--- config.mk ---
export PLATFORM = asap7
export DESIGN_NAME = cdb_arbiter
export DESIGN_NICKNAME = d
export VERILOG_FILES = /design/src/rtl/cdb_pkg.sv /design/src/rtl/mux4_1.sv /design/src/rtl/rr_pick4.sv /design/src/rtl/cdb_arbiter.sv
export SDC_FILE = /design/constraint.sdc
export NUM_CORES = 1
export LEC_CHECK = 0
export BUFFER_PORTS_ARGS = -buffer_cell BUFx2_ASAP7_75t_R
export CORE_MARGIN = 1.5
export CORE_UTILIZATION = 50
export CORNER = TC
export CTS_BUF_LIST = BUFx8_ASAP7_75t_R
export CTS_CLUSTER_SIZE = 30
export DETAILED_ROUTE_END_ITERATION = 7
export GPL_ROUTABILITY_DRIVEN = 0
export PLACE_DENSITY = 0.91
export SLEW_MARGIN = 20
export SYNTH_ARGS = -nofsm -noshare
export SYNTH_HDL_FRONTEND = slang
export SYNTH_HIERARCHICAL = 1
export SYNTH_MINIMUM_KEEP_SIZE = 0
export SYNTH_SLANG_ARGS = --single-unit
--- constraint.sdc ---
# times in ps, capacitances in fF
create_clock -name clk -period 465 [get_ports clk]
set_input_delay 23.25 -clock clk [delete_from_list [all_inputs] [get_ports clk]]
set_output_delay 23.25 -clock clk [all_outputs]
set_load 0.5 [all_outputs]
--- src/rtl/cdb_pkg.sv ---
// Shared definitions for the Common Data Bus arbiter: unit indices,
// default widths, the registered CDB word and a one-hot encode helper.
package cdb_pkg;

    localparam int NUM_FU     = 4;
    localparam int CDB_DATA_W = 32;
    localparam int CDB_TAG_W  = 6;

    localparam logic [1:0] FU_ALU = 2'd0;
    localparam logic [1:0] FU_MUL = 2'd1;
    localparam logic [1:0] FU_DIV = 2'd2;
    localparam logic [1:0] FU_LSU = 2'd3;

    typedef struct packed {
        logic                  valid;
        logic [CDB_TAG_W-1:0]  tag;
        logic [CDB_DATA_W-1:0] data;
        logic [1:0]            src;
    } cdb_word_t;

    // A zero vector encodes to 0; callers qualify the index with the grant itself.
    function automatic logic [1:0] onehot4_to_idx(input logic [3:0] oh);
        logic [1:0] idx;
        case (oh)
            4'b0001: idx = 2'd0;
            4'b0010: idx = 2'd1;
            4'b0100: idx = 2'd2;
            4'b1000: idx = 2'd3;
            default: idx = 2'd0;
        endcase
        return idx;
    endfunction

endpackage

--- src/rtl/mux4_1.sv ---
// Generic 4:1 multiplexer used for the CDB data and tag paths.
module mux4_1 #(
    parameter int WIDTH = 8
) (
    input  logic [WIDTH-1:0] d0,
    input  logic [WIDTH-1:0] d1,
    input  logic [WIDTH-1:0] d2,
    input  logic [WIDTH-1:0] d3,
    input  logic [1:0]       sel,
    output logic [WIDTH-1:0] y
);

    // Select one of four inputs.
    always_comb begin
        case (sel)
            2'd0:    y = d0;
            2'd1:    y = d1;
            2'd2:    y = d2;
            2'd3:    y = d3;
            default: y = '0;
        endcase
    end

endmodule

--- src/rtl/rr_pick4.sv ---
// Combinational 4-way round-robin picker: first set request at or after ptr,
// wrapping modulo 4, returned both one-hot and encoded.
module rr_pick4
    import cdb_pkg::*;
(
    input  logic [3:0] req,
    input  logic [1:0] ptr,
    output logic [3:0] gnt,
    output logic [1:0] idx
);

    logic [1:0] cand_s;
    logic       found_s;

    // Rotating priority search starting at ptr.
    always_comb begin
        gnt     = 4'b0000;
        found_s = 1'b0;
        cand_s  = ptr;
        for (int k = 0; k < 4; k++) begin
            cand_s = ptr + k[1:0];
            if (!found_s && req[cand_s]) begin
                gnt[cand_s] = 1'b1;
                found_s     = 1'b1;
            end else begin
                found_s = found_s;
            end
        end
    end

    assign idx = onehot4_to_idx(gnt);

endmodule

--- src/rtl/cdb_arbiter.sv ---
// Round-robin arbiter for the single Common Data Bus: picks one functional-unit
// result per cycle and registers it onto the bus, honouring backpressure and flush.
module cdb_arbiter
    import cdb_pkg::*;
#(
    parameter int DATA_W = CDB_DATA_W,
    parameter int TAG_W  = CDB_TAG_W
) (
    input  logic              clk,
    input  logic              rst_n,
    input  logic [3:0]        req_valid_i,
    input  logic [DATA_W-1:0] req_data0_i,
    input  logic [DATA_W-1:0] req_data1_i,
    input  logic [DATA_W-1:0] req_data2_i,
    input  logic [DATA_W-1:0] req_data3_i,
    input  logic [TAG_W-1:0]  req_tag0_i,
    input  logic [TAG_W-1:0]  req_tag1_i,
    input  logic [TAG_W-1:0]  req_tag2_i,
    input  logic [TAG_W-1:0]  req_tag3_i,
    output logic [3:0]        grant_o,
    input  logic              cdb_ready_i,
    input  logic              flush_i,
    output logic              cdb_valid_o,
    output logic [DATA_W-1:0] cdb_data_o,
    output logic [TAG_W-1:0]  cdb_tag_o,
    output logic [1:0]        cdb_src_o
);

    cdb_word_t         cdb_r;
    logic [1:0]        ptr_r;
    logic [3:0]        pick_gnt_s;
    logic [1:0]        sel_s;
    logic              can_load_s;
    logic              grant_en_s;
    logic [3:0]        grant_s;
    logic              grant_any_s;
    logic [DATA_W-1:0] data_mux_s;
    logic [TAG_W-1:0]  tag_mux_s;

    // The output register may take a new word when empty or draining this cycle.
    assign can_load_s  = !cdb_r.valid || cdb_ready_i;
    assign grant_en_s  = !flush_i && can_load_s;
    assign grant_s     = grant_en_s ? pick_gnt_s : 4'b0000;
    assign grant_any_s = |grant_s;

    // Reset gating lives only on the port so rst_n never feeds a flop's data path.
    assign grant_o = rst_n ? grant_s : 4'b0000;

    rr_pick4 u_pick (
        .req (req_valid_i),
        .ptr (ptr_r),
        .gnt (pick_gnt_s),
        .idx (sel_s)
    );

    mux4_1 #(.WIDTH(DATA_W)) u_data_mux (
        .d0  (req_data0_i),
        .d1  (req_data1_i),
        .d2  (req_data2_i),
        .d3  (req_data3_i),
        .sel (sel_s),
        .y   (data_mux_s)
    );

    mux4_1 #(.WIDTH(TAG_W)) u_tag_mux (
        .d0  (req_tag0_i),
        .d1  (req_tag1_i),
        .d2  (req_tag2_i),
        .d3  (req_tag3_i),
        .sel (sel_s),
        .y   (tag_mux_s)
    );

    // CDB word and priority pointer; flush wins, then grant, then drain, else stall.
    always_ff @(posedge clk or negedge rst_n) begin
        if (!rst_n) begin
            cdb_r <= '0;
            ptr_r <= 2'd0;
        end else if (flush_i) begin
            cdb_r.valid <= 1'b0;
        end else if (grant_any_s) begin
            cdb_r.valid <= 1'b1;
            cdb_r.data  <= data_mux_s;
            cdb_r.tag   <= tag_mux_s;
            cdb_r.src   <= sel_s;
            ptr_r       <= sel_s + 2'd1;
        end else if (can_load_s) begin
            cdb_r.valid <= 1'b0;
        end else begin
            cdb_r <= cdb_r;
            ptr_r <= ptr_r;
        end
    end

    assign cdb_valid_o = cdb_r.valid;
    assign cdb_data_o  = cdb_r.data;
    assign cdb_tag_o   = cdb_r.tag;
    assign cdb_src_o   = cdb_r.src;

endmodule

==> flow_summary.yaml, run 1 <==
status:
  outcome: "finished clean"
critical_path:
  cp.required_ps: 495
  rrSetupSlack_ps: 47
  crit_top_cell: "OA211x2"
  crit_chain: "INVx1 > INVx5 > NAND2x2 > AO21x1 > OA211x2 > INVx2 > OA211x2 > NOR2x2 > AND4x1 > AO21x2"
  cp_top_family: "compound AO/OA/AOI/OAI gates"
  critPathCaptureType: "flip-flop"
  timing.rr.end: "cdb_data_o[26]$_DFFE_PN0P_"
  crit_path_max_incr_delay_ps: 66
  critical_path_buf_inv_count: 3
  slowest_stage: "OA211x2"
  start_kind: "flip-flop"
  crit_arrival_ps: 448
  cp_max_fo: 32
  startpoint: "ptr_r[1]$_DFFE_PN0P_"
  rr_startpoint: "ptr_r[1]$_DFFE_PN0P_"
  path_class: "reg -> reg"
  ff2ff_path_depth: 10
final_layout:
  syn2layout_area_growth_pct: 26.55
  layout.cells.non_filler: 819
  nets: 898
  final_util: 0.6445
  drive_gt1_frac: 0.5277
  diodes: 0
  seq_area_um2: 16.30
  nFillCells: 650
  multi_input_area_um2: 33.29
sta:
  fin_setup_tns_ps: 0
  min_period_ps: 418.4
  relSlewSlack: 0.4275
  slew_violations: 0
  tightest_slew_ps: 183.2
  finalClockSkew_ps: 2.929
  rsz0062_at_grt: "false"
  fin_hold_ws_ps: 1.506
  max_freq_mhz: 2390
  finalHoldViolations: 0
  finalCritPeriodShare: 0.8998
  finalSetupViolations: 0
synthesis:
  post-synth-top-count-cell: "INVx1"
  synth_area_leaders: "DFFASRHQNx1 (27%), OA211x2 (15%), NAND2x1 (11%)"
  synth_seq_cells: 43
  synth_adder_area_share: 0
  ys_seq_area_frac: 0.2704
  synth_top_area_cell: "DFFASRHQNx1"
  ys_types: 33
  synth_top_area_frac: 0.2704
  yosys.area_share.xor_xnor: 0.002660
  yosysWarnings: 35
  syn_inst: 519
  avgSynthCellArea_um2: 0.1162
  yosys-top-cells-count: "INVx1 (125), OA211x2 (79), NAND2x1 (77)"
  synth_area_um2: 60.29
  synth_comb_area_leader: "simple AND/OR/NAND/NOR gates"
  synth_flop_cell: "DFFASRHQNx1"
  synth-simple-area-share: 0.2994
  async_flop_share: 1.000
  synth_compound_area_frac: 0.2501
place:
  dp.cells: 810
  io_buffer_count: 204
  hpwl_um: 1248
detailed_routing:
  vias_per_cell: 6.554
  drc: 0
  routedWlPerCell_um: 1.937
  first_pass_iters: 4
  totalWireLength_um: 1586
  first_iter_violations: 154
  vias: 5368
  antenna_left: 0
clocking:
  worstSkewPairLatency_ps: 48
  clock-sinks: 43
  cts_root_buf: "BUFx8"
  cts_max_path_buffers: 2
  post_cts.repair.setup_buffers: 0
  numCtsBuffers: 5
  cts_tree: "built"
  cts-htree-levels: 2
  cts.clk_slew.worst_paths_ps: 17
floorplanning:
  die_h_um: 13.98
  ios: 205
  die_area_um2: 195.4
  core_area_um2: 118.4
  die_w_um: 13.98
  rows: 40
  initial_core_util: 0.5092
worst_hold_path:
  min_from: "flush_i"
  hp-class: "in -> reg"
  whs_endpoint: "cdb_valid_o$_DFFE_PN0P_"
  holdPathStages: 3
power_and_ir_drop:
  p_leak_nw: 53.28
  p_switching_mw: 0.3434
  vdd_drop_max_mv: 5.398
  seqPwrFrac: 0.232
  power_density_mw_per_mm2: 11430
  p_int_mw: 0.5285
  p_sw_frac: 0.3939
  comb_power_share: 0.668
  clockPowerShare: 0.100
grt:
  grt_pass1_vias: 5174
  grt_max_degree: 81
  overflow: 0
  grt.total_usage: 0.09382
  grt_pass1_wl_um: 2444
flow_run:
  maxCapViolations: 0
## per-stage QoR
| step | total power [mW] | instance area, um^2 | setup WS, ps |
|---|---|---|---|
| 4_1_cts | 0.8746 | 76.28 | 1.198 |
| 5_1_grt | 0.9062 | 76.30 | 31.02 |
| 6_report | 0.8720 | 76.30 | 46.61 |
| 2_1_floorplan | 0.7180 | 62.13 | 104.6 |
| 3_3_place_gp | 0.7781 | 74.94 | 13.06 |
| 3_5_place_dp | 0.7886 | 74.94 | 1.863 |
## tightest hold or removal path, cell delays in order
cell	delay, ps
BUFx2	13
BUFx2	18
OAI21x1	9
## sequential cells by signal, summed over array words and instances (netlist names)
register     cells
cdb_data_o      32
cdb_src_o        2
ptr_r            2
cdb_valid_o      1
cdb_tag_o        6
## worst max-delay path by stage
stage | to | slack [ps] | depth (start not counted)
global route | cdb_data_o[26]$_DFFE_PN0P_ | 31 | 10
finish | cdb_data_o[26]$_DFFE_PN0P_ | 47 | 10
floorplan | cdb_data_o[11]$_DFFE_PN0P_ | 105 | 11
CTS | cdb_data_o[26]$_DFFE_PN0P_ | 1 | 10
detailed placement | cdb_data_o[26]$_DFFE_PN0P_ | 2 | 10
global placement | cdb_data_o[6]$_DFFE_PN0P_ | 13 | 10
## cell usage in the layout (no fill, tap or decap)
cell / instances
BUFx2: 205
AO21x1: 11
AND4x2: 1
NOR2x1: 1
BUFx8: 7
NAND3x2: 1
INVx5: 1
OAI21x1: 1
DFFASRHQNx1: 43
OA21x2: 2
NAND2x1: 77
OR2x2: 1
AND3x1: 1
NOR2x2: 38
AND2x2: 6
XNOR2x2: 1
TIEHIx1: 43
INVx1: 125
INVx2: 2
AOI21x1: 2
NAND2x2: 1
AND2x4: 1
OR4x2: 1
OAI22x1: 1
OR3x1: 1
OA211x2: 79
BUFx3: 4
AO22x1: 1
AND4x1: 40
AOI22x1: 2
AO21x2: 37
BUFx6f: 2
## metal layers
layer	vias to the layer above	wire, um	global-route usage	share of wire
M2	2741	504	0.1878	0.32
M7	-	0	0	0
M5	0	137	0.04715	0.086
M1	2088	-	-	-
M6	0	0	0	0
M3	430	722	0.1822	0.46
M4	109	221	0.04370	0.14
## layout make-up
class | count | area share
Clock buffer | 7 | 0.01605
Inverter | 127 | 0.07395
Clock inverter | 1 | 0.0005733
Tap cell | 80 | 0.03058
Sequential cell | 43 | 0.2136
Timing Repair Buffer | 211 | 0.2043
Tie cell | 43 | 0.02465
Multi-Input combinational cell | 307 | 0.4363
## logic make-up (layout without fill, tap and decap cells)
group / Yosys count / after routing
buffers and inverters: 168 / 346
XOR/XNOR: 1 / 1
other: 1 / 43
flip-flops: 43 / 43
AND/OR/NAND/NOR: 170 / 170
AO/OA/AOI/OAI: 136 / 136
## power groups by stage
stage               logic, mW  clock network [mW]  registers (mW)
floorplan               0.515                   0           0.203
global placement        0.574                   0           0.204
detailed placement      0.583                   0           0.206
CTS                     0.585              0.0870           0.203
global route            0.611              0.0905           0.205
finish                  0.582              0.0870           0.203
## what timing repair did
| item | in CTS | in global routing |
|---|---|---|
| setup endpoints to repair | 0 | 32 |
| hold buffers | 1 | 0 |
| endpoints found under the hold margin | 1 | 0 |
| resized for setup | 0 | 1 |
No activity file was read; power rests on OpenSTA's default activity.
==> run 2, diff against run 1 <==
--- a/config.mk
+++ b/config.mk
@@ -6,8 +6,10 @@
 export NUM_CORES = 1
 export LEC_CHECK = 0
 export BUFFER_PORTS_ARGS = -buffer_cell BUFx2_ASAP7_75t_R
+export CELL_PAD_IN_SITES_DETAIL_PLACEMENT = 1
+export CELL_PAD_IN_SITES_GLOBAL_PLACEMENT = 2
 export CORE_MARGIN = 1.5
-export CORE_UTILIZATION = 50
+export CORE_UTILIZATION = 29
 export CORNER = TC
 export CTS_BUF_LIST = BUFx8_ASAP7_75t_R
 export CTS_CLUSTER_SIZE = 30
==> flow_summary.yaml, run 2 (synthesis results as in run 1) <==
clocking:
  numCtsBuffers: 5
  cts.clk_slew.worst_paths_ps: 17
  worstSkewPairLatency_ps: 49
  cts_root_buf: "BUFx8"
  cts-htree-levels: 2
  cts_tree: "built"
  cts_max_path_buffers: 2
  clock-sinks: 43
critical_path:
  rrSetupSlack_ps: 53
  crit_top_cell: "AO21x1"
  cp.required_ps: 497
  crit_arrival_ps: 445
  timing.rr.end: "cdb_data_o[21]$_DFFE_PN0P_"
  cp_max_fo: 77
  cp_top_family: "compound AO/OA/AOI/OAI gates"
  crit_chain: "INVx1 > AO21x1 > AO21x1 > AOI22x1 > BUFx6f > NAND2x1 > OA211x2 > NOR2x2 > AND4x1 > AO21x2"
  critPathCaptureType: "flip-flop"
  crit_path_max_incr_delay_ps: 63
  critical_path_buf_inv_count: 2
  start_kind: "flip-flop"
  ff2ff_path_depth: 10
  rr_startpoint: "ptr_r[1]$_DFFE_PN0P_"
  slowest_stage: "DFFASRHQNx1"
  path_class: "reg -> reg"
final_layout:
  nets: 901
  design_area_um2: 77.22
  final_util: 0.3829
  layout_common_cells: "BUFx2 (205), INVx1 (124), OA211x2 (79)"
  drive_gt1_frac: 0.5304
  largest_register_ffs: 32
  diodes: 0
  layout_commonest_cell: "BUFx2"
  syn2layout_area_growth_pct: 28.08
grt:
  overflow: 0
  grt.total_usage: 0.06983
  grt_max_degree: 78
  grt_pass1_vias: 5096
  grt_pass1_wl_um: 2685
power_and_ir_drop:
  clockPowerShare: 0.092
  seqPwrFrac: 0.231
  p_switching_mw: 0.3468
  p_sw_frac: 0.3967
  comb_power_share: 0.677
  vdd_drop_max_mv: 2.766
  p_int_mw: 0.5274
  power_density_mw_per_mm2: 11320
  p_leak_nw: 53.65
sta:
  min_period_ps: 412.5
  relSlewSlack: 0.4254
  fin_setup_tns_ps: 0
  finalClockSkew_ps: 2.908
  tightest_slew_ps: 183.9
  rsz0062_at_grt: "false"
  finalSetupViolations: 0
  finalCritPeriodShare: 0.8871
  finalHoldViolations: 0
  slew_violations: 0
  max_freq_mhz: 2424
place:
  placed_area_um2: 76.03
  hpwl_um: 1387
  io_buffer_count: 204
status:
  outcome: "finished clean"
worst_hold_path:
  whs_endpoint: "cdb_valid_o$_DFFE_PN0P_"
  min_from: "flush_i"
  holdPathStages: 3
  hp-class: "in -> reg"
floorplanning:
  die_h_um: 17.42
  die_w_um: 17.42
  rows: 52
  die_area_um2: 303.4
  ios: 205
  core_area_um2: 201.7
  initial_core_util: 0.2989
detailed_routing:
  vias_per_cell: 6.160
  routedWlPerCell_um: 2.093
  drc: 0
  first_iter_violations: 136
  first_pass_iters: 4
  antenna_left: 0
  vias: 5205
  totalWireLength_um: 1769
flow_run:
  maxCapViolations: 0
run 2: what timing repair did:
| item | CTS | global route |
|---|---|---|
| endpoints found under the hold margin | 1 | 0 |
| setup buffers | 0 | 0 |
| gates resized for setup | 0 | 0 |
| hold buffers | 1 | 0 |
run 2: worst max path at each step:
stage / from / to / slack [ps] / cells past startpoint
global route: ptr_r[1]$_DFFE_PN0P_ / cdb_tag_o[4]$_DFFE_PN0P_ / 40 / 11
floorplan: ptr_r[1]$_DFFE_PN0P_ / cdb_data_o[11]$_DFFE_PN0P_ / 105 / 11
global placement: ptr_r[1]$_DFFE_PN0P_ / cdb_tag_o[1]$_DFFE_PN0P_ / 66 / 11
CTS: ptr_r[1]$_DFFE_PN0P_ / cdb_tag_o[4]$_DFFE_PN0P_ / 54 / 11
finish: ptr_r[1]$_DFFE_PN0P_ / cdb_data_o[21]$_DFFE_PN0P_ / 53 / 10
detailed placement: ptr_r[1]$_DFFE_PN0P_ / cdb_tag_o[4]$_DFFE_PN0P_ / 56 / 11
run 2: tightest hold or removal path: stages:
cell	delay, ps
BUFx2	13
BUFx2	19
OAI21x1	9
run 2: power groups by stage:
| stage | sequential [mW] | combinational, mW | clock (mW) |
|---|---|---|---|
| detailed placement | 0.205 | 0.598 | 0 |
| finish | 0.202 | 0.592 | 0.0808 |
| floorplan | 0.203 | 0.515 | 0 |
| global route | 0.204 | 0.626 | 0.0859 |
| CTS | 0.202 | 0.600 | 0.0826 |
| global placement | 0.204 | 0.595 | 0 |
run 2: through the flow:
step           power, mW  hold WS, ps  instances  worst slack (ps)
2_1_floorplan     0.7180        2.087        561             104.6
6_report          0.8743        2.192        845             52.51
4_1_cts           0.8847       0.3090        845             53.63
3_5_place_dp      0.8029        39.56        837             55.60
5_1_grt           0.9165       0.2672        845             39.77
3_3_place_gp      0.7990        39.25        837             65.95
run 2: cell type report:
class	instances	area (um^2)
Clock inverter	1	0.05832
Tie cell	43	1.881
Clock buffer	6	1.050
Multi-Input combinational cell	307	33.29
Timing Repair Buffer	214	15.97
Tap cell	104	3.033
Sequential cell	43	16.30
Inverter	127	5.642
Fill cell	1395	124.5
run 2: layer usage:
| metal | share of wire | up-vias | GRT usage | routed length, um |
|---|---|---|---|---|
| M5 | 0.075 | 0 | 0.03188 | 132 |
| M4 | 0.13 | 108 | 0.04069 | 226 |
| M2 | 0.38 | 2689 | 0.1490 | 665 |
| M7 | 0 | - | 0 | 0 |
| M3 | 0.42 | 316 | 0.1236 | 745 |
| M6 | 0 | 0 | 0 | 0 |
| M1 | - | 2092 | - | - |
==> run 3, diff against run 2 <==
--- a/config.mk
+++ b/config.mk
@@ -15,7 +15,7 @@
 export CTS_CLUSTER_SIZE = 30
 export DETAILED_ROUTE_END_ITERATION = 7
 export GPL_ROUTABILITY_DRIVEN = 0
-export PLACE_DENSITY = 0.91
+export PLACE_DENSITY_LB_ADDON = 0.1
 export SLEW_MARGIN = 20
 export SYNTH_ARGS = -nofsm -noshare
 export SYNTH_HDL_FRONTEND = slang
==> constraint.sdc (replaced) <==
# times in ps, capacitances in fF
create_clock -name clk -period 465 [get_ports clk]
set_input_delay 93 -clock clk [delete_from_list [all_inputs] [get_ports clk]]
set_output_delay 93 -clock clk [all_outputs]
set_load 0.5 [all_outputs]
==> flow_summary.yaml, run 3 (synthesis results as in run 1) <==
detailed_routing:
  vias: 5328
  totalWireLength_um: 1898
  first_iter_violations: 108
  vias_per_cell: 6.290
  wl_m3_um: 818
  drc: 0
  first_pass_iters: 4
  route.m4.wl_um: 211
  routedWlPerCell_um: 2.241
  antenna_left: 0
  wl_m2_um: 758
sta:
  slew_violations: 0
  finalClockSkew_ps: 2.093
  tightest_slew_ps: 198.0
  finalSetupViolations: 0
  fin_setup_tns_ps: 0
  rsz0062_at_grt: "false"
  max_freq_mhz: 2407
  min_period_ps: 415.5
  relSlewSlack: 0.3812
  finalCritPeriodShare: 0.8936
  finalHoldViolations: 0
critical_path:
  cp_max_fo: 76
  cp_top_family: "compound AO/OA/AOI/OAI gates"
  slowest_stage: "DFFASRHQNx1"
  crit_top_cell: "INVx1"
  start_kind: "flip-flop"
  critPathCaptureType: "flip-flop"
  crit_chain: "INVx1 > INVx1 > AO21x1 > AOI22x1 > BUFx10 > NAND2x1 > OA211x2 > NOR2x2 > AND4x1 > AO21x2"
  path_class: "reg -> reg"
  crit_arrival_ps: 448
  crit_path_max_incr_delay_ps: 67
  critical_path_buf_inv_count: 3
  cp.required_ps: 498
grt:
  grt_pass1_wl_um: 2873
  grt_pass1_vias: 5413
  grt_max_degree: 77
  grt.total_usage: 0.07460
  m4_usage: 0.03966
  overflow: 0
  busiest_layer: "M2"
  use_m2: 0.1620
  grtUsagem3: 0.1380
floorplanning:
  die_w_um: 17.42
  die_h_um: 17.42
  core_area_um2: 201.7
  rows: 52
  initial_core_util: 0.2989
  ios: 205
  die_area_um2: 303.4
power_and_ir_drop:
  power_density_mw_per_mm2: 11310
  power_mw: 0.8746
  vdd_drop_max_mv: 3.240
  p_leak_nw: 53.86
status:
  outcome: "finished clean"
clocking:
  post_cts.repair.setup_buffers: 0
  cts_root_buf: "BUFx8"
  cts-htree-levels: 2
  cts_max_path_buffers: 2
  cts.clk_slew.worst_paths_ps: 16
  cts_repair_resize_count: 0
  clock-sinks: 43
  cts_tree: "built"
  worstSkewPairLatency_ps: 49
  numCtsBuffers: 5
  cts_hold_buf: 0
final_layout:
  largest_register_ffs: 32
  nets: 902
  drive_gt1_frac: 0.5289
  layout_common_cells: "BUFx2 (204), INVx1 (126), OA211x2 (79)"
  layout_commonest_cell: "BUFx2"
  diodes: 0
  syn2layout_area_growth_pct: 28.30
place:
  hpwl_um: 1453
  io_buffer_count: 204
flow_run:
  maxCapViolations: 0
worst_hold_path:
  hp-class: "in -> reg"
run 3: changes by cell type in the layout (fill, tap and decap cells not counted), sizes merged:
cell  delta
INV      +2
run 3: routing by layer:
layer  up-vias  part of all wire
M6           0                 0
M3         325              0.43
M1        2095                 -
M7           -                 0
M5           2             0.057
M4         105              0.11
M2        2801              0.40
run 3: final timing paths:
kind | from | to | slack, ps | cells past startpoint
worst min-delay path | flush_i | cdb_valid_o$_DFFE_PN0P_ | 56 | 2
worst min register to register | ptr_r[1]$_DFFE_PN0P_ | ptr_r[1]$_DFFE_PN0P_ | 58 | 1
max in group asynchronous | rst_n | cdb_data_o[11]$_DFFE_PN0P_ | 343 | 2
worst max-delay path | ptr_r[0]$_DFFE_PN0P_ | cdb_data_o[15]$_DFFE_PN0P_ | 49 | 10
min in group asynchronous | rst_n | cdb_tag_o[3]$_DFFE_PN0P_ | 81 | 2
worst max register to register | ptr_r[0]$_DFFE_PN0P_ | cdb_data_o[15]$_DFFE_PN0P_ | 49 | 10
run 3: layout make-up:
cell class | instances | area, um^2
fill | 1415 | 124.3
multi-input combinational | 307 | 33.29
sequential | 43 | 16.30
timing repair buffer | 215 | 16.18
inverter | 127 | 5.642
tap | 104 | 3.033
tie | 43 | 1.881
clock buffer | 5 | 0.8748
clock inverter | 3 | 0.1458
run 3: report_power, final:
group / switching [mW] / total [mW] / internal (mW) / leakage, nW
clock network: 0.0382 / 0.0763 / 0.0381 / 1.30
registers: 0.0161 / 0.202 / 0.186 / 7.38
logic: 0.297 / 0.597 / 0.299 / 45.2
total: 0.352 / 0.875 / 0.523 / 53.9
run 3: through the flow:
stage               setup slack (ps)    util  hold WS (ps)  cells  cell area, um^2
floorplan                      104.6       -         56.17    561            62.13
global placement               62.80  0.3785         57.97    839            76.33
detailed placement             61.66  0.3785         59.10    839            76.33
CTS                            63.02  0.3835         54.29    847            77.35
global route                   47.14  0.3835         53.60    847            77.35
finish                         49.47  0.3835         55.97    847            77.35
